<file path="src/rtl/mips_pkg.sv">
// Shared definitions for the fetch/decode slice of the core.
//   INSTR_W, OPC_W    : instruction word and opcode field widths
//   OPC_*             : major opcodes recognised by the control decoder
//   fetchState_t      : fetch sequencer states
//   opcodeOf()        : extracts the opcode field from an instruction word
package mips_pkg;

    localparam int INSTR_W = 32;
    localparam int OPC_W   = 6;

    localparam logic [OPC_W-1:0] OPC_RTYPE = 6'b000000;
    localparam logic [OPC_W-1:0] OPC_LW    = 6'b100011;
    localparam logic [OPC_W-1:0] OPC_SW    = 6'b101011;
    localparam logic [OPC_W-1:0] OPC_BEQ   = 6'b000100;

    typedef enum logic [1:0] {
        IDLE  = 2'd0,
        RUN   = 2'd1,
        FLUSH = 2'd2
    } fetchState_t;

    function automatic logic [OPC_W-1:0] opcodeOf(input logic [INSTR_W-1:0] word);
        return word[31:26];
    endfunction

endpackage

</file>
<file path="src/rtl/fetch_fifo.sv">
// Synchronous FIFO used both as the fetched-instruction buffer and as the
// in-order request-PC tag queue.
//   clk, rst_n : clock, asynchronous active-low reset
//   flush      : empties the FIFO; wins over push/pop in the same cycle
//   push       : write pushData (accepted when not full, or when full and popping)
//   pop        : retire the head entry (ignored when empty)
//   headData   : current head entry (stale contents when empty)
//   full/empty : occupancy flags
//   count      : number of valid entries
module fetch_fifo #(
    parameter int WIDTH = 64,
    parameter int DEPTH = 2
) (
    input  logic                     clk,
    input  logic                     rst_n,
    input  logic                     flush,
    input  logic                     push,
    input  logic                     pop,
    input  logic [WIDTH-1:0]         pushData,
    output logic [WIDTH-1:0]         headData,
    output logic                     full,
    output logic                     empty,
    output logic [$clog2(DEPTH):0]   count
);

    localparam int PTR_W = $clog2(DEPTH);
    localparam logic [PTR_W:0] FULL_CNT = (PTR_W+1)'(DEPTH);

    logic [WIDTH-1:0] mem [DEPTH];
    logic [PTR_W-1:0] rdPtr;
    logic [PTR_W-1:0] wrPtr;
    logic             doPush;
    logic             doPop;

    assign empty    = (count == '0);
    assign full     = (count == FULL_CNT);
    assign doPop    = pop && !empty;
    // A full FIFO may still take a write when the head leaves in the same cycle.
    assign doPush   = push && (!full || doPop);
    assign headData = mem[rdPtr];

    always_ff @(posedge clk or negedge rst_n) begin
        if (!rst_n) begin
            rdPtr <= '0;
            wrPtr <= '0;
            count <= '0;
        end else if (flush) begin
            rdPtr <= '0;
            wrPtr <= '0;
            count <= '0;
        end else begin
            if (doPush) wrPtr <= wrPtr + 1'b1;
            if (doPop)  rdPtr <= rdPtr + 1'b1;
            case ({doPush, doPop})
                2'b10:   count <= count + 1'b1;
                2'b01:   count <= count - 1'b1;
                default: count <= count;
            endcase
        end
    end

    always_ff @(posedge clk) begin
        if (doPush) mem[wrPtr] <= pushData;
    end

endmodule

</file>
<file path="src/rtl/instr_fetch_unit.sv">
// Sequential instruction fetch stage feeding the control decoder.
//   clk, rst_n                     : clock, asynchronous active-low reset
//   imem_req_valid/ready/addr      : word-aligned fetch requests to instruction memory
//   imem_rsp_valid/data            : in-order responses, no backpressure
//   branch_taken/target            : single-cycle redirect from branch resolution
//   instr_valid/ready              : decode handshake on the buffer head
//   instr, instr_pc, opCode        : head instruction, its PC and opcode field (0 when empty)
//
// state | meaning
// IDLE  | first cycle after reset, no requests
// RUN   | fetching, every response is kept
// FLUSH | dropping responses of requests issued before the last redirect
module instr_fetch_unit
    import mips_pkg::*;
#(
    parameter int                ADDR_W   = 32,
    parameter logic [ADDR_W-1:0] RESET_PC = '0,
    parameter int                DEPTH    = 2
) (
    input  logic                clk,
    input  logic                rst_n,
    output logic                imem_req_valid,
    input  logic                imem_req_ready,
    output logic [ADDR_W-1:0]   imem_req_addr,
    input  logic                imem_rsp_valid,
    input  logic [INSTR_W-1:0]  imem_rsp_data,
    input  logic                branch_taken,
    input  logic [ADDR_W-1:0]   branch_target,
    output logic                instr_valid,
    input  logic                instr_ready,
    output logic [INSTR_W-1:0]  instr,
    output logic [ADDR_W-1:0]   instr_pc,
    output logic [OPC_W-1:0]    opCode
);

    localparam int CNT_W = $clog2(DEPTH) + 1;
    localparam logic [CNT_W:0] DEPTH_CNT = (CNT_W+1)'(DEPTH);

    fetchState_t                 state;
    fetchState_t                 stateNext;
    logic [ADDR_W-1:0]           pc;
    logic [CNT_W-1:0]            discardCnt;
    logic [CNT_W-1:0]            discardNext;
    logic [CNT_W-1:0]            outstanding;
    logic [CNT_W-1:0]            bufCount;
    logic                        tagEmpty;
    logic                        bufEmpty;
    logic [ADDR_W-1:0]           reqPcHead;
    logic [ADDR_W+INSTR_W-1:0]   bufHead;
    logic [ADDR_W-1:0]           headPc;
    logic [INSTR_W-1:0]          headInstr;
    logic                        credit;
    logic                        reqFire;
    logic                        rspAccept;
    logic                        keepRsp;
    logic                        popHead;
    logic                        unusedFull;
    logic                        tagFull;
    logic                        bufFull;

    // The tag queue holds one PC per request in flight, so its count is the
    // outstanding-request count and nothing else needs to track it.
    fetch_fifo #(.WIDTH(ADDR_W), .DEPTH(DEPTH)) u_tagQueue (
        .clk      (clk),
        .rst_n    (rst_n),
        .flush    (1'b0),
        .push     (reqFire),
        .pop      (rspAccept),
        .pushData (pc),
        .headData (reqPcHead),
        .full     (tagFull),
        .empty    (tagEmpty),
        .count    (outstanding)
    );

    fetch_fifo #(.WIDTH(ADDR_W + INSTR_W), .DEPTH(DEPTH)) u_instrBuf (
        .clk      (clk),
        .rst_n    (rst_n),
        .flush    (branch_taken),
        .push     (keepRsp),
        .pop      (popHead),
        .pushData ({reqPcHead, imem_rsp_data}),
        .headData (bufHead),
        .full     (bufFull),
        .empty    (bufEmpty),
        .count    (bufCount)
    );

    // Credit keeps in-flight plus buffered entries within the buffer size,
    // which is what guarantees a response never lands on a full buffer.
    assign unusedFull     = tagFull | bufFull;
    assign credit         = ({1'b0, outstanding} + {1'b0, bufCount}) < DEPTH_CNT;
    assign imem_req_valid = (state != IDLE) && credit && !branch_taken;
    assign imem_req_addr  = pc;
    assign reqFire        = imem_req_valid && imem_req_ready;

    // Responses with nothing in flight (stale traffic after a reset) are ignored.
    assign rspAccept = imem_rsp_valid && !tagEmpty;
    assign keepRsp   = rspAccept && (discardCnt == '0) && !branch_taken;
    assign popHead   = instr_valid && instr_ready && !branch_taken;

    assign {headPc, headInstr} = bufHead;
    assign instr_valid = !bufEmpty;
    assign instr       = bufEmpty ? '0 : headInstr;
    assign instr_pc    = bufEmpty ? '0 : headPc;
    assign opCode      = opcodeOf(instr);

    always_ff @(posedge clk or negedge rst_n) begin
        if (!rst_n) begin
            state      <= IDLE;
            pc         <= RESET_PC;
            discardCnt <= '0;
        end else begin
            state      <= stateNext;
            discardCnt <= discardNext;
            if (branch_taken)
                pc <= {branch_target[ADDR_W-1:2], 2'b00};
            else if (reqFire)
                pc <= pc + ADDR_W'(4);
        end
    end

    // On a redirect every request still in flight belongs to the old path,
    // less the one retiring this cycle (which is dropped here directly).
    always_comb begin
        stateNext   = state;
        discardNext = discardCnt;
        if (branch_taken)
            discardNext = outstanding - {{(CNT_W-1){1'b0}}, rspAccept};
        else if (rspAccept && (discardCnt != '0))
            discardNext = discardCnt - 1'b1;

        case (state)
            IDLE:    stateNext = RUN;
            RUN:     if (branch_taken && (discardNext != '0)) stateNext = FLUSH;
            FLUSH:   if (discardNext == '0) stateNext = RUN;
            default: stateNext = IDLE;
        endcase
    end

endmodule

</file>
<file path="config.mk">
export PLATFORM = asap7
export DESIGN_NAME = instr_fetch_unit
export DESIGN_NICKNAME = d
export VERILOG_FILES = /design/src/rtl/mips_pkg.sv /design/src/rtl/fetch_fifo.sv /design/src/rtl/instr_fetch_unit.sv
export SDC_FILE = /design/constraint.sdc
export NUM_CORES = 1
export LEC_CHECK = 0
export BUFFER_PORTS_ARGS = -buffer_cell BUFx2_ASAP7_75t_R
export CORE_UTILIZATION = 45
export CORNER = WC
export CTS_CLUSTER_DIAMETER = 25
export DETAILED_ROUTE_END_ITERATION = 12
export GPL_TIMING_DRIVEN = 0
export PLACE_DENSITY = 0.69
export SLEW_MARGIN = 25
export SYNTH_ARGS = -nofsm -noshare
export SYNTH_HDL_FRONTEND = slang
export SYNTH_SLANG_ARGS = --single-unit
</file>
<file path="constraint.sdc">
# times in ps, capacitances in fF
create_clock -name clk -period 420 [get_ports clk]
set_input_delay 42 -clock clk [delete_from_list [all_inputs] [get_ports clk]]
set_output_delay 42 -clock clk [all_outputs]
set_load 10 [all_outputs]
</file>
<file path="asap7_excerpts/config.mk">
# Excerpt of asap7/config.mk
# A value set with ?= is a default, which the design's own settings replace.
export DONT_USE_CELLS          = *x1p*_ASAP7* *xp*_ASAP7*
export DONT_USE_CELLS          += SDF* ICG*
export PLACE_DENSITY ?= 0.60
export MIN_ROUTING_LAYER       ?= M2
export MIN_CLK_ROUTING_LAYER   ?= M4
export MAX_ROUTING_LAYER       ?= M7
</file>
<file path="asap7_excerpts/tech.lef">
# Excerpt of asap7/lef/asap7_tech_1x_201209.lef
LAYER M1
  TYPE ROUTING ;
  DIRECTION VERTICAL ;
  PITCH 0.036 ;
  WIDTH 0.018 ;
END M1
LAYER M2
  TYPE ROUTING ;
  DIRECTION HORIZONTAL ;
  WIDTH 0.018 ;
  PITCH 0.045 0.036 ;
END M2
LAYER M3
  TYPE ROUTING ;
  DIRECTION VERTICAL ;
  PITCH 0.036 ;
  WIDTH 0.018 ;
END M3
LAYER M4
  TYPE ROUTING ;
  DIRECTION HORIZONTAL ;
  PITCH 0.048 ;
  WIDTH 0.024 ;
END M4
LAYER M5
  TYPE ROUTING ;
  DIRECTION VERTICAL ;
  PITCH 0.048 ;
  WIDTH 0.024 ;
END M5
LAYER M6
  TYPE ROUTING ;
  DIRECTION HORIZONTAL ;
  PITCH 0.064 ;
  WIDTH 0.032 ;
END M6
LAYER M7
  TYPE ROUTING ;
  DIRECTION VERTICAL ;
  PITCH 0.064 ;
  WIDTH 0.032 ;
  TYPE ROUTING ;
  DIRECTION VERTICAL ;
END M7
# Excerpt of asap7/lef/asap7sc7p5t_28_R_1x_220121a.lef
SITE asap7sc7p5t
  CLASS CORE ;
  SIZE 0.054 BY 0.270 ;
END asap7sc7p5t
</file>
<file path="asap7_excerpts/setRC.tcl">
# Excerpt of asap7/setRC.tcl
# Resistance in kohm and capacitance in fF, per um of wire. Final timing uses extracted values instead.
set_layer_rc -layer M2 -resistance 4.62311E-02 -capacitance 1.84542E-01
set_layer_rc -layer M3 -resistance 3.63251E-02 -capacitance 1.53955E-01
set_layer_rc -layer M4 -resistance 2.03083E-02 -capacitance 1.89434E-01
set_layer_rc -layer M5 -resistance 1.93005E-02 -capacitance 1.71593E-01
set_layer_rc -layer M6 -resistance 1.18619E-02 -capacitance 1.76146E-01
set_layer_rc -layer M7 -resistance 1.25311E-02 -capacitance 1.47030E-01
set_wire_rc -signal -resistance 3.23151E-02 -capacitance 1.73323E-01
set_wire_rc -clock -resistance 5.13971E-02 -capacitance 1.44549E-01
</file>
<file path="asap7_excerpts/cells.lib">
/* Parts of the Liberty data used for synthesis and timing (excerpt, values as in the source). It
   holds, for a selection of cell families, the type with the most instances after synthesis (run
   1). It also covers part of the worst setup path after layout (run 1). Some of that path's arcs
   have their delay table, in full. Of an arc's conditions, only those that set its delay on the
   path are kept. Further tables are examples, with their first few index points only. Units and
   nominal conditions, the same in each file, are given once. Other cells, attributes and tables are
   omitted. */
/* asap7/lib/NLDM/asap7sc7p5t_INVBUF_RVT_SS_nldm_220122.lib.gz */
library (asap7sc7p5t_INVBUF_RVT_SS_nldm_211120) {
  delay_model : table_lookup;
  capacitive_load_unit (1,ff);
  leakage_power_unit : "1pW";
  time_unit : "1ps";
  voltage_unit : "1V";
  nom_temperature : 100;
  nom_voltage : 0.63;
  operating_conditions (PVT_0P63V_100C) {
    process : 1;
    temperature : 100;
    voltage : 0.63;
  }
  cell (BUFx2_ASAP7_75t_R) {
    area : 0.0729;
    leakage_power () {
      value : 1885.9;
    }
    pin (Y) {
      direction : output;
      function : "A";
      max_capacitance : 92.16;
    }
    pin (A) {
      direction : input;
      capacitance : 0.5065;
      rise_capacitance : 0.5065;
      fall_capacitance : 0.506375;
    }
  }
  cell (INVx1_ASAP7_75t_R) {
    area : 0.04374;
    leakage_power () {
      value : 707.158;
    }
    pin (Y) {
      direction : output;
      function : "!A";
      max_capacitance : 46.08;
    }
    pin (A) {
      direction : input;
      capacitance : 0.578766;
      rise_capacitance : 0.578766;
      fall_capacitance : 0.578112;
    }
  }
}
/* asap7/lib/NLDM/asap7sc7p5t_OA_RVT_SS_nldm_211120.lib.gz */
library (asap7sc7p5t_OA_RVT_SS_nldm_211120) {
  lu_table_template (delay_template_7x7_x1) {
    variable_1 : input_net_transition;
    variable_2 : total_output_net_capacitance;
  }
  cell (OA21x2_ASAP7_75t_R) {
    area : 0.10206;
    leakage_power () {
      value : 2495.68;
    }
    pin (Y) {
      direction : output;
      function : "(A1 * B) + (A2 * B)";
      max_capacitance : 92.16;
      timing () {
        related_pin : "B";
        timing_sense : positive_unate;
        timing_type : combinational;
        when : "(A1 * !A2)";
        cell_rise (delay_template_7x7_x1) {
          index_1 ("5, 10, 20, 40, 80, 160, 320");
          index_2 ("1.44, 2.88, 5.76, 11.52, 23.04, 46.08, 92.16");
          values ( \
            "31.3748, 37.1879, 47.3201, 66.2706, 103.404, 177.302, 324.842", \
            "32.7354, 38.5181, 48.6489, 67.6206, 104.745, 178.646, 326.18", \
            "35.238, 41.0318, 51.1656, 70.1338, 107.277, 181.18, 328.713", \
            "40.1875, 45.9779, 56.11, 75.0625, 112.223, 186.125, 333.661", \
            "48.4416, 54.4008, 64.7197, 83.7389, 120.904, 194.813, 342.381", \
            "60.4605, 66.692, 77.1917, 96.3661, 133.995, 207.638, 355.171", \
            "77.876, 84.6309, 95.6108, 115.022, 152.373, 226.569, 374.313" \
          );
        }
      }
    }
    pin (A1) {
      direction : input;
      capacitance : 0.513005;
      rise_capacitance : 0.508331;
      fall_capacitance : 0.513005;
    }
    pin (A2) {
      direction : input;
      capacitance : 0.542924;
      rise_capacitance : 0.542924;
      fall_capacitance : 0.542145;
    }
    pin (B) {
      direction : input;
      capacitance : 0.531608;
      rise_capacitance : 0.531608;
      fall_capacitance : 0.525547;
    }
  }
}
/* asap7/lib/NLDM/asap7sc7p5t_SEQ_RVT_SS_nldm_220123.lib */
library (asap7sc7p5t_SEQ_RVT_SS_nldm_220123) {
  power_lut_template (passive_power_template_7x1) {
    variable_1 : input_transition_time;
  }
  cell (DFFHQNx1_ASAP7_75t_R) {
    area : 0.2916;
    leakage_power () {
      value : 3148.24;
    }
    pin (QN) {
      direction : output;
      function : "IQN";
      max_capacitance : 46.08;
    }
    pin (CLK) {
      direction : input;
      capacitance : 0.446638;
      rise_capacitance : 0.446567;
      fall_capacitance : 0.446638;
      internal_power () {
        when : "(!D * !QN)";
        fall_power (passive_power_template_7x1) {
          index_1 ("5, 10");
          values ( \
            "0.451302, 0.449199" \
          );
        }
      }
    }
    pin (D) {
      direction : input;
      capacitance : 0.524726;
      rise_capacitance : 0.524726;
      fall_capacitance : 0.518657;
    }
    ff (IQN,IQNN) {
      clocked_on : "CLK";
      next_state : "!D";
    }
  }
}
/* asap7/lib/NLDM/asap7sc7p5t_SIMPLE_RVT_SS_nldm_211120.lib.gz */
library (asap7sc7p5t_SIMPLE_RVT_SS_nldm_211120) {
  lu_table_template (delay_template_7x7_x1) {
    variable_1 : input_net_transition;
    variable_2 : total_output_net_capacitance;
  }
  cell (AND5x2_ASAP7_75t_R) {
    area : 0.2916;
    pin (Y) {
      direction : output;
      function : "(A * B * C * D * E)";
      max_capacitance : 368.64;
      timing () {
        related_pin : "C";
        timing_sense : positive_unate;
        timing_type : combinational;
        cell_rise (delay_template_7x7_x1) {
          index_1 ("5, 10, 20, 40, 80, 160, 320");
          index_2 ("5.76, 11.52, 23.04, 46.08, 92.16, 184.32, 368.64");
          values ( \
            "70.9554, 91.6468, 129.632, 203.747, 351.38, 646.402, 1236.32", \
            "72.3468, 93.0266, 131.027, 205.138, 352.777, 647.787, 1237.71", \
            "74.7982, 95.4919, 133.48, 207.583, 355.227, 650.216, 1240.16", \
            "79.0701, 99.7352, 137.756, 211.866, 359.515, 654.555, 1244.45", \
            "86.6662, 107.408, 145.431, 219.548, 367.184, 662.217, 1252.13", \
            "98.04, 119.258, 157.772, 232.202, 379.734, 674.775, 1264.7", \
            "113.651, 135.331, 174.222, 248.987, 397.139, 692.167, 1282.02" \
          );
        }
      }
    }
    pin (A) {
      direction : input;
      capacitance : 0.930814;
      rise_capacitance : 0.92823;
      fall_capacitance : 0.930814;
    }
    pin (B) {
      direction : input;
      capacitance : 0.885103;
      rise_capacitance : 0.885103;
      fall_capacitance : 0.854227;
    }
    pin (C) {
      direction : input;
      capacitance : 0.912315;
      rise_capacitance : 0.912315;
      fall_capacitance : 0.880803;
    }
    pin (D) {
      direction : input;
      capacitance : 0.881985;
      rise_capacitance : 0.881985;
      fall_capacitance : 0.84316;
    }
    pin (E) {
      direction : input;
      capacitance : 0.86807;
      rise_capacitance : 0.86807;
      fall_capacitance : 0.830195;
    }
  }
  cell (NAND2x1_ASAP7_75t_R) {
    area : 0.08748;
    leakage_power () {
      value : 1019.9;
    }
    pin (Y) {
      direction : output;
      function : "(!A) + (!B)";
      max_capacitance : 46.08;
    }
    pin (A) {
      direction : input;
      capacitance : 0.924899;
      rise_capacitance : 0.924899;
      fall_capacitance : 0.89242;
    }
    pin (B) {
      direction : input;
      capacitance : 0.924444;
      rise_capacitance : 0.924352;
      fall_capacitance : 0.924444;
    }
  }
}
</file>
# After elaboration in Yosys (flattened, before gate mapping)
# Memory sizes are Yosys's and may differ from the RTL's.
# Cells that the tools add are included.
[totals]
regBits = 44
latchBits = 0
ramBits = 192
mem_bits_ro = 0
inputBits = 70
output_inout_bits = 104
memories = 2
[mem_list]
columns = ["memory", "depth", "word_bits", "rd", "rd_clocked_by_memory_dff", "write_ports", "line_no", "rtl"]
rows = [
  ["u_instrBuf.mem", 2, 64, 1, 0, 1, "fetch_fifo.sv:29", "logic [WIDTH-1:0] mem [DEPTH];"],
  ["u_tagQueue.mem", 2, 32, 1, 0, 1, "fetch_fifo.sv:29", ""],
]
[classes]
n_addsub = 12
n_mul = 0
div = 0
n_lt_le_gt_ge = 1
n_eq_ne = 10
n_shift = 0
n_mux = 20
bitwise_logic = 0
reduce_logical = 35
[op_table]
columns = ["cell", "n"]
rows = [
  ["2-to-1 mux 32 bit", 4],
  ["adder 32 x 3 -> 32 bit, second input constant", 1],
  ["logical AND 1 bit", 14],
  ["nonzero test 2 bit", 7],
  ["equality test 2 bit, second input constant", 5],
  ["logical NOT 2 bit", 5],
  ["2-to-1 mux 2 bit", 5],
  ["2-to-1 mux 1 bit", 8],
  ["case mux 2 bit (2 select lines)", 2],
  ["equality test 2 x 1 -> 1 bit, second input constant", 3],
  ["case mux 2 bit (3 select lines)", 1],
  ["subtractor 2 x 1 -> 2 bit, second input constant", 3],
  ["logical NOT 1 bit", 5],
  ["adder 1 bit, second input constant", 4],
  ["adder 2 x 1 -> 2 bit, second input constant", 2],
  ["inequality test 2 bit, second input constant", 2],
  ["adder 2 x 2 -> 3 bit", 1],
  ["less-than comparator 3 x 2 -> 1 bit, second input constant", 1],
  ["nonzero test 3 bit", 1],
  ["logical OR 1 bit", 2],
  ["AND reduction 2 bit", 1],
  ["subtractor 2 x 1 -> 2 bit", 1],
]

# Longest topological paths before layout
# Gate-level depths: netlist (run 1).
[logic_depth]
depth_word = 10
mapped_depth = 9

# Cells and area by module
# A second synthesis (run 1) with hierarchy kept.
[unflattened]
cells_unflattened = 1339
hier_area_um2 = 171.957
[modules_own_cells]
columns = ["mod", "n_inst", "cells_each", "area_per_inst_um2"]
rows = [
  ["fetch_fifo at u_instrBuf", 1, 655, 85.964],
  ["fetch_fifo at u_tagQueue", 1, 343, 45.140],
  ["instr_fetch_unit", 1, 341, 40.853],
]

# Least setup slack after synthesis (run 1)
# No wires, ideal clock.
[synth_timing]
path_kind = "register to register"
from = "register pc[2], in the netlist imem_req_addr[2]"
to = "register pc[31], in the netlist imem_req_addr[31]"
t_arrival_ps = 430.9
required_ps = 381.2
path_slack_ps = -49.8
path_stages_with_launch = 7
n_path_buf = 1
period_less_slack_ps = 469.8
path_cell_list = "DFFASRHQNx1 OR4x1 BUFx6f OR3x2 OR2x6 OR5x1 NAND3x1"
[synth_between]
elab_chain_cells = 3
[synth_rtl]
columns = ["item", "line_no", "rtl"]
rows = [
  ["from (decl)", "instr_fetch_unit.sv:41", "logic [ADDR_W-1:0] pc;"],
  ["from (signal assigned)", "instr_fetch_unit.sv:117", "pc <= {branch_target[ADDR_W-1:2], 2'b00};"],
  ["from (signal assigned)", "instr_fetch_unit.sv:119", "pc <= pc + ADDR_W'(4);"],
  ["adder 32 x 3 -> 32 bit", "instr_fetch_unit.sv:119", ""],
  ["2-to-1 mux 32 bit", "instr_fetch_unit.sv:118", "else if (reqFire)"],
  ["2-to-1 mux 32 bit", "instr_fetch_unit.sv:116", "if (branch_taken)"],
]
# No other way between the ends. The select of a mux whose other input is x is not followed.
# A chain may end at the register's enable or synchronous reset.

# Worst setup path after layout (run 1)
[layout_timing]
from = "register u_instrBuf.count[1]"
to = "register pc[17], in the netlist imem_req_addr[17]"
[layout_between]
elab_chain_cells = 6
[layout_rtl]
columns = ["item", "line_no", "rtl"]
rows = [
  ["from (decl)", "fetch_fifo.sv:23", "output logic [$clog2(DEPTH):0] count"],
  ["from (signal assigned)", "fetch_fifo.sv:55", "2'b10: count <= count + 1'b1;"],
  ["from (signal assigned)", "fetch_fifo.sv:56", "2'b01: count <= count - 1'b1;"],
  ["from (signal assigned)", "fetch_fifo.sv:57", "default: count <= count;"],
  ["adder 2 x 2 -> 3 bit", "instr_fetch_unit.sv:92", "assign credit = ({1'b0, outstanding} + {1'b0, bufCount}) < DEPTH_CNT;"],
  ["less-than comparator 3 x 2 -> 1 bit", "instr_fetch_unit.sv:92", ""],
  ["logical AND 1 bit (2 in a row)", "instr_fetch_unit.sv:93", "assign imem_req_valid = (state != IDLE) && credit && !branch_taken;"],
  ["logical AND 1 bit", "instr_fetch_unit.sv:95", "assign reqFire = imem_req_valid && imem_req_ready;"],
  ["nonzero test 2 bit (no source line)", "--", ""],
]
# No other way between the ends.

# Use of the excerpt's cells after synthesis (run 1)
[synth_cell_usage]
columns = ["lib_cell", "n", "total_area_um2"]
rows = [
  ["NAND2x1", 229, 20.033],
  ["DFFHQNx1", 184, 53.654],
  ["OA21x2", 159, 16.228],
  ["BUFx2", 144, 10.498],
  ["INVx1", 136, 5.949],
  ["types not in the excerpt (34)", 427, 55.812],
  ["all cells", 1279, 162.173],
]

# Cell delays on the worst setup path of the routed design (run 1)
# With extracted wires. A load is pins plus wire; the timer also models wire resistance, so a delay can differ from the table's value at that load.
[layout_path_start]
path_kind = "register to register"
launch_clk_at_ps = 143.4
[layout_arcs]
columns = ["lib_cell", "arc", "edge_in_out", "wire_delay_in_ps", "input_transition_ps", "output_load_fF", "arc_delay_ps", "t_out_ps"]
rows = [
  ["DFFASRHQNx1", "CLK to QN", "rise to rise", 0.0, 24.3, 0.67, 81.9, 225.3],
  ["BUFx3", "A to Y", "rise to rise", 0.1, 28.4, 3.18, 34.3, 259.6],
  ["BUFx6f", "A to Y", "rise to rise", 0.2, 21.9, 1.33, 24.7, 284.5],
  ["BUFx6f", "A to Y", "rise to rise", 0.2, 9.7, 4.03, 23.6, 308.3],
  ["OA21x2", "B to Y", "rise to rise", 0.7, 16.5, 0.65, 31.2, 340.2],
  ["AND4x2", "D to Y", "rise to rise", 0.1, 14.0, 1.93, 56.6, 396.9],
  ["BUFx6f", "A to Y", "rise to rise", 0.1, 30.7, 8.94, 35.1, 432.1],
  ["BUFx6f", "A to Y", "rise to rise", 3.1, 31.6, 2.37, 29.2, 464.4],
  ["AND2x6", "A to Y", "rise to rise", 0.2, 12.5, 10.03, 41.9, 506.6],
  ["BUFx12f", "A to Y", "rise to rise", 0.8, 37.5, 8.12, 33.4, 540.9],
  ["AND5x2", "C to Y", "rise to rise", 1.2, 18.3, 0.74, 56.3, 598.4],
  ["AO221x1", "C to Y", "rise to rise", 0.1, 21.1, 0.84, 32.0, 630.5],
]
[layout_capture]
t_arrival_ps = 630.6
required_ps = 528.0
path_slack_ps = -102.5

==> metrics.txt, run 1 <==
CP endpoint kind=flop; Die Y=21.0 um; Fin Setup TNS=-19974 ps; asr flop ratio synth=0.186; crit path to=imem_req_addr[17]; sequential share of the synthesized area=0.429; H-tree depth=1; TritonCTS clock tree=done; critical path peak fanout=5; xor/xnor cell area share of the yosys netlist=0.00503; Final Routed Wirelength=4240 um; Max Clk Rate=1910 MHz; Yosys top cell by area=DFFHQNx1; worst slew pin tran=between 100 and 150 ps; critical path arrival=between 600 and 700 ps; fin worst setup slack=-103 ps; most frequent cells in the layout=BUFx2, DFFHQNx1, OA21x2; DIE WIDTH=around 21 um; number of buffers created by CTS=28; Final Max Tran Viols=0; Final ANT Viol Nets=0; ys flop type=DFFHQNx1; reg2reg setup slack=-103 ps; Pwr Density=11700 nW/um^2; P&R area growth vs syn=46.8%; Final Critical Period=between 500 and 600 ps; worst setup path start=u_instrBuf.count[1]; CTS Root Cell=BUFx4; DRC errors left=0; Yosys top cell area share=0.331; maximum VDD drop=roughly 3800 uV; top post-synthesis cells by area=DFFHQNx1, NAND2x1, OA21x2; fraction of the mapped netlist area in simple logic gates=0.216; status=finished with violations; Yosys Warn Count=1; Vias/cell=between 6 and 7; Worst slew margin=0.578; post-synthesis cell area=about 160 um^2; area fraction in compound gates after synthesis=0.235; fraction of layout cells with a size suffix above 1=0.563; maxcap violations=0; unrepaired setup endpoints after global routing=yes; FF-to-FF Start=u_instrBuf.count[1]; IO buf count=between 150 and 200; clk slew on worst S/H paths=24 ps; largest net degree at the start of global routing=43; Hold Vio Cnt, Final=0; Startpoint Class=flop; failing checks=setup timing; DP HPWL=~2600 um; clock latency on the worst-skew pair=between 100 and 150 ps; GRT Total Usage=0.104; Starting Density=0.453; FF-to-FF End=imem_req_addr[17]; nets=between 1500 and 2000; count of final setup violators=around 260; vias in the first global route=11800; syn_area_per_cell=~0.13 um^2; I/O pins=approximately 170; global route overflow=0; Tot Pwr=between 2 and 3 mW; DRT iter0 DRCs=229; largest family of logic cells by synthesized area=compound AO/OA/AOI/OAI gates; Synth Register Bits=roughly 230; DRT Pass-1 Iters=4; diode count=0; Gate Count Post-Synth=1279; r2r worst-path depth=11; gpl congestion=0.560; DR WL/cell=2.16 um; Required @ worst endpoint=528 ps; period utilization=1.24; CTS max path bufs=3; vias post-DR=~13000; synth unique cells=39; crit path kind=flop to flop; commonest non-fill, non-tap cell in the layout=BUFx2; clk_skew=roughly 12 ps; Placement Setup Slack=-75.4 ps; total die area=440 um^2; first-pass GRT wire length=approximately 6000 um; core area=~360 um^2; area share of fa/ha/maj cells after synthesis=0; final core utilization=0.665; Pleak=~3700 nW; HP Class=input port to async pin; clk sink count=approximately 230; row cnt=70; WHS=between 7 and 8 ps
-- state kept, by name, indices dropped and copies added, names as in the netlist --
| register | flops |
|---|---|
| state | 2 |
| u_tagQueue.mem | 60 |
| u_instrBuf.wrPtr | 1 |
| u_instrBuf.mem | 124 |
| u_instrBuf.count | 2 |
| u_instrBuf.rdPtr | 1 |
| discardCnt | 2 |
| imem_req_addr | 30 |
| u_tagQueue.wrPtr | 1 |
| u_tagQueue.count | 2 |
| u_tagQueue.rdPtr | 1 |
-- report_power, final --
part / internal [mW] / total [mW] / switching [mW]
Clock: 0.206 / 0.378 / 0.172
Combinational: 0.724 / 1.37 / 0.643
Sequential: 0.875 / 1.04 / 0.168
Total: 1.80 / 2.79 / 0.982
-- layout make-up --
class	instances	area (um^2)
Buffer	115	18.4
Clock buffer	44	6.04
Clock inverter	4	0.262
Fill cell	1561	120
Inverter	136	6.12
Multi-Input combinational cell	750	80.2
Sequential cell	226	69.6
Tap cell	140	4.08
Tie cell	46	2.01
Timing Repair Buffer	502	51.5
-- critical path, stage by stage, from the launching register on --
cell	delay, ps
DFFASRHQNx1	82
BUFx3	34
BUFx6f	25
BUFx6f	24
OA21x2	31
AND4x2	57
BUFx6f	35
BUFx6f	29
AND2x6	42
BUFx12f	33
AND5x2	56
AO221x1	32
-- Yosys cell counts, types with 3 or more instances --
cell	number
NOR2x1	42
DFFHQNx1	184
AND5x1	4
OA21x2	159
BUFx6f	3
AO21x1	60
AND2x2	8
OR3x1	17
AND3x1	47
XNOR2x2	3
DFFASRHQNx1	42
BUFx2	144
AO221x1	10
OA211x2	68
AOI211x1	3
BUFx3	17
OR2x2	10
NAND2x1	229
AND4x1	14
INVx1	136
AOI21x1	33
OR4x1	11
AO22x1	7
AO32x1	10
-- layer usage --
layer	vias up	global-route usage	wire length, um	part of all wire
M7	-	0	0	0
M6	0	0	0	0
M5	0	0.0165	89	0.021
M4	113	0.0276	466	0.11
M3	853	0.220	2170	0.51
M2	7259	0.242	1510	0.36
M1	5167	-	-	-
-- metrics by stage --
step,cells,area [um^2]
floorplan,1323,166
global placement,1627,182
detailed placement,1627,182
CTS,1851,212
global route,1963,238
finish,1963,238
-- logic make-up after synthesis --
| kind of cell | Yosys count |
|---|---|
| xor+xnor | 5 |
| other cells | 2 |
| compound gates | 354 |
| simple gates | 390 |
| buf+inv | 302 |
| flops | 226 |
-- worst min path at each step --
stage                                from                     to  slack [ps]
finish                              rst_n      imem_req_addr[18]           7
global route            branch_target[23]      imem_req_addr[23]           1
CTS                      branch_target[6]       imem_req_addr[6]         0.4
detailed placement  u_tagQueue.mem[0][13]  u_tagQueue.mem[0][13]          80
global placement    u_tagQueue.mem[0][12]  u_tagQueue.mem[0][12]          79
floorplan                           rst_n          discardCnt[0]          14
-- what timing repair did --
item	4_1_cts	5_1_grt
endpoints found under the hold margin	143	9
pin swaps	13	38
cloned	10	34
setup buffers	29	76
setup endpoints to repair	304	316
hold buffers	181	9
Note: power is estimated with default switching activity, not from simulation.
==> run 2: changes to the inputs <==
- ABC_AREA: not set -> 1
- PLACE_DENSITY: 0.69 -> 0.66
- clock period: 420 -> 574 ps (I/O delays scaled with it)
==> metrics.txt, run 2 <==
P&R area growth vs syn=25.0% (was 46.8%); clk slew on worst S/H paths=23 ps (was 24 ps); commonest non-fill, non-tap cell in the layout=BUFx2 (unchanged); first-pass GRT wire length=5770 um (was 5980 um); CTS max path bufs=3 (unchanged); Synth Register Bits=226 (unchanged); IO buf count=166 (was 164); Pwr Density=10400 nW/um^2 (was 11700 nW/um^2); total die area=448 um^2 (was 440 um^2); Final Max Tran Viols=0 (unchanged); sequential share of the synthesized area=0.421 (was 0.429); Pleak=2420 nW (was 3700 nW); Final ANT Viol Nets=0 (unchanged); worst setup path start=u_instrBuf.rdPtr (was u_instrBuf.count[1]); reg2reg setup slack=62 ps (was -103 ps); count of final setup violators=0 (was 263); DR WL M3=1830 um (was 2170 um); M2 WL=1420 um (was 1510 um); Hold Vio Cnt, Final=0 (unchanged); DRT Pass-1 Iters=4 (unchanged); number of buffers created by CTS=29 (was 28); post-synthesis cell area=165 um^2 (was 162 um^2); DP HPWL=2620 um (was 2550 um); FF-to-FF Start=u_instrBuf.count[1] (unchanged); DIE WIDTH=21.2 um (was 21.0 um); Starting Density=0.458 (was 0.453); Vias/cell=6.45 (was 6.82); syn_area_per_cell=0.130 um^2 (was 0.127 um^2); DRC errors left=0 (unchanged); Final Critical Period=556 ps; clk_skew=14.4 ps (was 12.3 ps); most frequent cells in the layout=BUFx2, DFFHQNx1, INVx1 (was BUFx2, DFFHQNx1, OA21x2); diode count=0 (unchanged); I/O pins=174 (unchanged); WL M4=253 um (was 466 um); top post-synthesis cells by area=DFFHQNx1, DFFASRHQNx1, OAI21x1 (was DFFHQNx1, NAND2x1, OA21x2); crit path kind=flop to output pin (was flop to flop); Worst slew margin=0.582 (was 0.578); unrepaired setup endpoints after global routing=no (was yes); GRT Total Usage=0.0975 (was 0.104); Placement Setup Slack=44.9 ps (was -75.4 ps); Gate Count Post-Synth=1272 (was 1279); critical path peak fanout=10 (was 5); maxcap violations=0 (unchanged); vias in the first global route=11600 (was 11800); worst slew pin tran=134 ps (was 135 ps); DR WL/cell=1.92 um (was 2.16 um); Final Instance Count excl. Fillers=1877 (was 1963); maximum VDD drop=3310 uV (was 3780 uV); r2r worst-path depth=10 (was 11); H-tree depth=1 (unchanged); CTS Root Cell=BUFx4 (unchanged); nets=1787 (was 1875); clock latency on the worst-skew pair=149 ps (was 144 ps); DRT iter0 DRCs=121 (was 229); CP endpoint kind=output pin (was flop); WHS=6.26 ps (was 7.18 ps); ys flop type=DFFHQNx1 (unchanged); Area after DPL=184 um^2 (was 182 um^2); row cnt=70 (unchanged); Die Y=21.2 um (was 21.0 um); final core utilization=0.573 (was 0.665); gpl congestion=0.553 (was 0.560); largest net degree at the start of global routing=22 (was 43); Required @ worst endpoint=517 ps (was 528 ps); period utilization=0.969; core area=361 um^2 (was 358 um^2); Startpoint Class=flop (unchanged); Final Routed Wirelength=3600 um (was 4240 um); fraction of layout cells with a size suffix above 1=0.378 (was 0.563); Max Clk Rate=roughly 1800 MHz; global route overflow=0 (unchanged); Yosys top cell by area=DFFHQNx1 (unchanged); critical path arrival=499 ps (was 631 ps); synth unique cells=32 (was 39); post-route cell area=207 um^2 (was 238 um^2); synth cell count leaders=DFFHQNx1, INVx1, NOR2x1 (was NAND2x1, DFFHQNx1, OA21x2); Yosys Warn Count=1 (unchanged); FF-to-FF End=imem_req_addr[25] (was imem_req_addr[17]); Yosys top cell area share=0.324 (was 0.331); fin worst setup slack=17.7 ps (was -103 ps); placed cells=1624 (was 1627); crit path to=instr_pc[9] (was imem_req_addr[17]); max FFs per register=124 (unchanged); TritonCTS clock tree=done (unchanged); clk sink count=226 (unchanged); asr flop ratio synth=0.186 (unchanged); status=finished clean (was finished with violations); Reg with most FFs=u_instrBuf.mem (unchanged); Fin Setup TNS=0 ps (was -19974 ps); vias post-DR=12100 (was 13400); HP Class=input port to flop (was input port to async pin); count leader, synth=DFFHQNx1 (was NAND2x1); Tot Pwr=2.16 mW (was 2.79 mW)
-- run 2: changes by cell type in the layout (fill, tap and decap cells not counted), sizes merged, moves of 41 or more --
cell and change:
OA21 -63, OAI21 +114, NOR2 +111, INV +41, AO21 +42, AOI21 +64, BUF -151, NAND2 -103
OA211 -68
-- run 2: area by class of cell --
class	instances	area [um^2]
fill	2033	154
multi-input combinational	774	79.6
sequential	226	69.6
timing repair buffer	370	28.0
buffer	90	8.41
inverter	180	8.03
clock buffer	50	7.07
tap	140	4.08
tie	46	2.01
clock inverter	1	0.0729
-- run 2: how the worst min path moves through the flow --
stage                          start                    end  slack (ps)  depth (start not counted)
2_1_floorplan                  rst_n          discardCnt[0]          29                          0
3_3_place_gp   u_instrBuf.mem[1][60]  u_instrBuf.mem[1][60]          76                          1
4_1_cts            imem_rsp_data[30]  u_instrBuf.mem[1][30]         0.4                          5
3_5_place_dp                   rst_n       u_instrBuf.rdPtr          62                          1
6_report           imem_rsp_data[28]  u_instrBuf.mem[1][28]           6                          5
5_1_grt            imem_rsp_data[29]  u_instrBuf.mem[0][29]         0.3                          5
-- run 2: where the power goes --
group / internal [mW] / switching, mW
clock: 0.177 / 0.130
sequential: 0.641 / 0.0917
combinational: 0.421 / 0.695
total: 1.24 / 0.917
-- run 2: cells by family after synthesis --
group	share of synthesized area
compound gates	0.287
other cells	0.000529
xor+xnor	0.0136
buf+inv	0.0980
flops	0.421
simple gates	0.180
-- run 2: per-layer routing --
layer	global-route usage	part of all wire
M5	0.0195	0.027
M3	0.211	0.51
M7	0	0
M4	0.0201	0.070
M6	0	0
M2	0.220	0.40
-- run 2: what timing repair did --
item / in CTS / in global routing
endpoints found under the hold margin: 144 / 8
gates resized for setup: 23 / 30
setup endpoints to repair: 69 / 44
pin swaps: 0 / 1
setup buffers: 2 / 0
hold buffers: 195 / 5
-- run 2: worst max-delay path: stages (launching register included) --
cell	delay, ps
DFFASRHQNx1	99
BUFx3	52
BUFx3	50
BUFx3	55
AOI21x1	27
BUFx2	63
==> run 3: changes to the inputs <==
- REMOVE_ABC_BUFFERS: not set -> 1
==> metrics.txt, run 3 (synthesis results as in run 2) <==
core area=361 um^2 (unchanged); maxcap violations=0 (unchanged); WHS=11.6 ps (was 6.26 ps); GRT Total Usage=0.0946 (was 0.0975); Sequential Power Share=0.326 (was 0.340); P&R area growth vs syn=30.5% (was 25.0%); DR WL/cell=1.84 um (was 1.92 um); TritonCTS clock tree=done (unchanged); DRT iter0 DRCs=159 (was 121); worst slew pin tran=135 ps (was 134 ps); CP endpoint kind=flop (was output pin); count of final setup violators=0 (unchanged); DRT Pass-1 Iters=4 (unchanged); commonest non-fill, non-tap cell in the layout=BUFx2 (unchanged); largest net degree at the start of global routing=43 (was 22); global route overflow=0 (unchanged); Buffers & Inverters on Critical Path=7 (was 4); switching share of total power=0.412 (was 0.425); Final Max Tran Viols=0 (unchanged); DIE WIDTH=21.2 um (unchanged); Worst path slowest cell=DFFASRHQNx1 (unchanged); H-tree depth=1 (unchanged); crit-path cells=BUFx3, BUFx2, AND3x1, INVx1, AND4x2, NAND2x2, BUFx12f, BUFx10, BUFx12f, BUFx10, NAND2x1, OAI21x1 (was BUFx3, BUFx3, BUFx3, AOI21x1, BUFx2); Startpoint Class=flop (unchanged); Starting Density=0.458 (unchanged); NetSw=932 uW (was 917 uW); Final ANT Viol Nets=0 (unchanged); critical path arrival=693 ps (was 499 ps); DR WL M3=1750 um (was 1830 um); CTS Root Cell=BUFx4 (unchanged); Worst slew margin=0.577 (was 0.582); maximum VDD drop=2730 uV (was 3310 uV); Max Clk Rate=1790 MHz (was 1800 MHz); clk_skew=12.7 ps (was 14.4 ps); WL M4=255 um (was 253 um); clock latency on the worst-skew pair=148 ps (was 149 ps); Final Critical Period=560 ps (was 556 ps); total die area=448 um^2 (unchanged); clk sink count=226 (unchanged); period utilization=0.975 (was 0.969); final core utilization=0.598 (was 0.573); Pleak=2690 nW (was 2420 nW); status=finished clean (unchanged); gpl congestion=0.524 (was 0.553); first-pass GRT wire length=5630 um (was 5770 um); vias post-DR=12000 (was 12100); crit path kind=flop to flop (was flop to output pin); cell-internal power=1.33 mW (was 1.24 mW); number of buffers created by CTS=29 (unchanged); vias in the first global route=11500 (was 11600); Comb pwr share=0.539 (was 0.518); Final Instance Count excl. Fillers=1901 (was 1877); Tot Pwr=2.26 mW (was 2.16 mW); Required @ worst endpoint=708 ps (was 517 ps); Worst path top cell family by delay=buffers and inverters (unchanged); diode count=0 (unchanged); clk slew on worst S/H paths=25 ps (was 23 ps); DRC errors left=0 (unchanged); CP max stage delay=100 ps (was 99 ps); Pwr Density=10500 nW/um^2 (was 10400 nW/um^2); Final Routed Wirelength=3500 um (was 3600 um); IO buf count=167 (was 166); critical path peak fanout=13 (was 10); DP HPWL=2490 um (was 2620 um); Hold Vio Cnt, Final=0 (unchanged); I/O pins=174 (unchanged); Clock Power Share=0.136 (was 0.142); nets=1809 (was 1787); CTS max path bufs=3 (unchanged); most frequent cells in the layout=BUFx2, DFFHQNx1, INVx1 (unchanged); HP Class=input port to flop (unchanged); M2 WL=1390 um (was 1420 um); placed cells=1606 (was 1624); row cnt=70 (unchanged); Reg with most FFs=u_instrBuf.mem (unchanged); fraction of layout cells with a size suffix above 1=0.387 (was 0.378); Vias/cell=6.29 (was 6.45); max FFs per register=124 (unchanged); Die Y=21.2 um (unchanged)
[run 3: cell types whose count changed in the layout (fill, tap and decap cells not counted), moves of 2 or more]
cell,change
BUFx8,+2
BUFx6f,+45
BUFx12f,+8
BUFx4f,+23
BUFx10,+12
BUFx2,-46
BUFx3,-19
[run 3: layout make-up]
| cell class | count | area, um^2 |
|---|---|---|
| Clock buffer | 53 | 7.23 |
| Tie cell | 46 | 2.01 |
| Timing Repair Buffer | 481 | 44.9 |
| Inverter | 180 | 8.19 |
| Sequential cell | 226 | 69.6 |
| Multi-Input combinational cell | 775 | 79.9 |
| Fill cell | 1893 | 145 |
| Tap cell | 140 | 4.08 |
[run 3: power by group through the flow]
stage,combinational (mW),clock [mW],sequential (mW)
final,1.22,0.307,0.737
after detailed placement,1.09,0,0.752
after CTS,1.20,0.311,0.737
after floorplan,0.878,0,0.763
after global routing,1.27,0.325,0.747
after global placement,1.04,0,0.779
[run 3: metal layers]
layer  part of all wire  global-route usage  up-vias
M7                    0                   0        -
M6                    0                   0        0
M5                0.028              0.0195        0
M4                0.073              0.0226      116
M3                 0.50               0.202      459
M2                 0.40               0.214     6436
M1                    -                   -     4946
[run 3: final timing paths]
| check | startpoint | end | slack [ps] | cells after the start |
|---|---|---|---|---|
| setup / recovery | u_instrBuf.count[0] | u_instrBuf.mem[1][2] | 14 | 12 |
| hold / removal | instr_ready | u_instrBuf.rdPtr | 12 | 5 |
| setup reg to reg | u_instrBuf.count[0] | u_instrBuf.mem[1][2] | 14 | 12 |
| hold reg to reg | u_instrBuf.mem[1][57] | u_instrBuf.mem[1][57] | 77 | 1 |
| max in group asynchronous | rst_n | imem_req_addr[21] | 491 | 6 |
| min in group asynchronous | rst_n | imem_req_addr[5] | 27 | 6 |
[run 3: timing repair]
| action | CTS | global route |
|---|---|---|
| setup endpoints to repair | 74 | 102 |
| pin swaps | 3 | 4 |
| gates cloned | 3 | 2 |
| hold endpoints to repair | 143 | 4 |
| setup buffers | 9 | 21 |
| hold buffers | 205 | 4 |
[run 3: worst min-delay path, cell delays in order]
cell and delay, ps:
BUFx2 21, BUFx2 28, AO21x1 34, NOR2x1 15, AO21x1 26
[run 3: per-stage QoR]
| stage | setup TNS [ps] | area [um^2] | worst slack, ps |
|---|---|---|---|
| floorplan | -59961 | 159 | -436 |
| global placement | -143502 | 175 | -871 |
| detailed placement | -1042 | 186 | -47.5 |
| CTS | 0 | 213 | 1.12 |
| global route | -4.99 | 216 | -1.17 |
| finish | 0 | 216 | 14.5 |
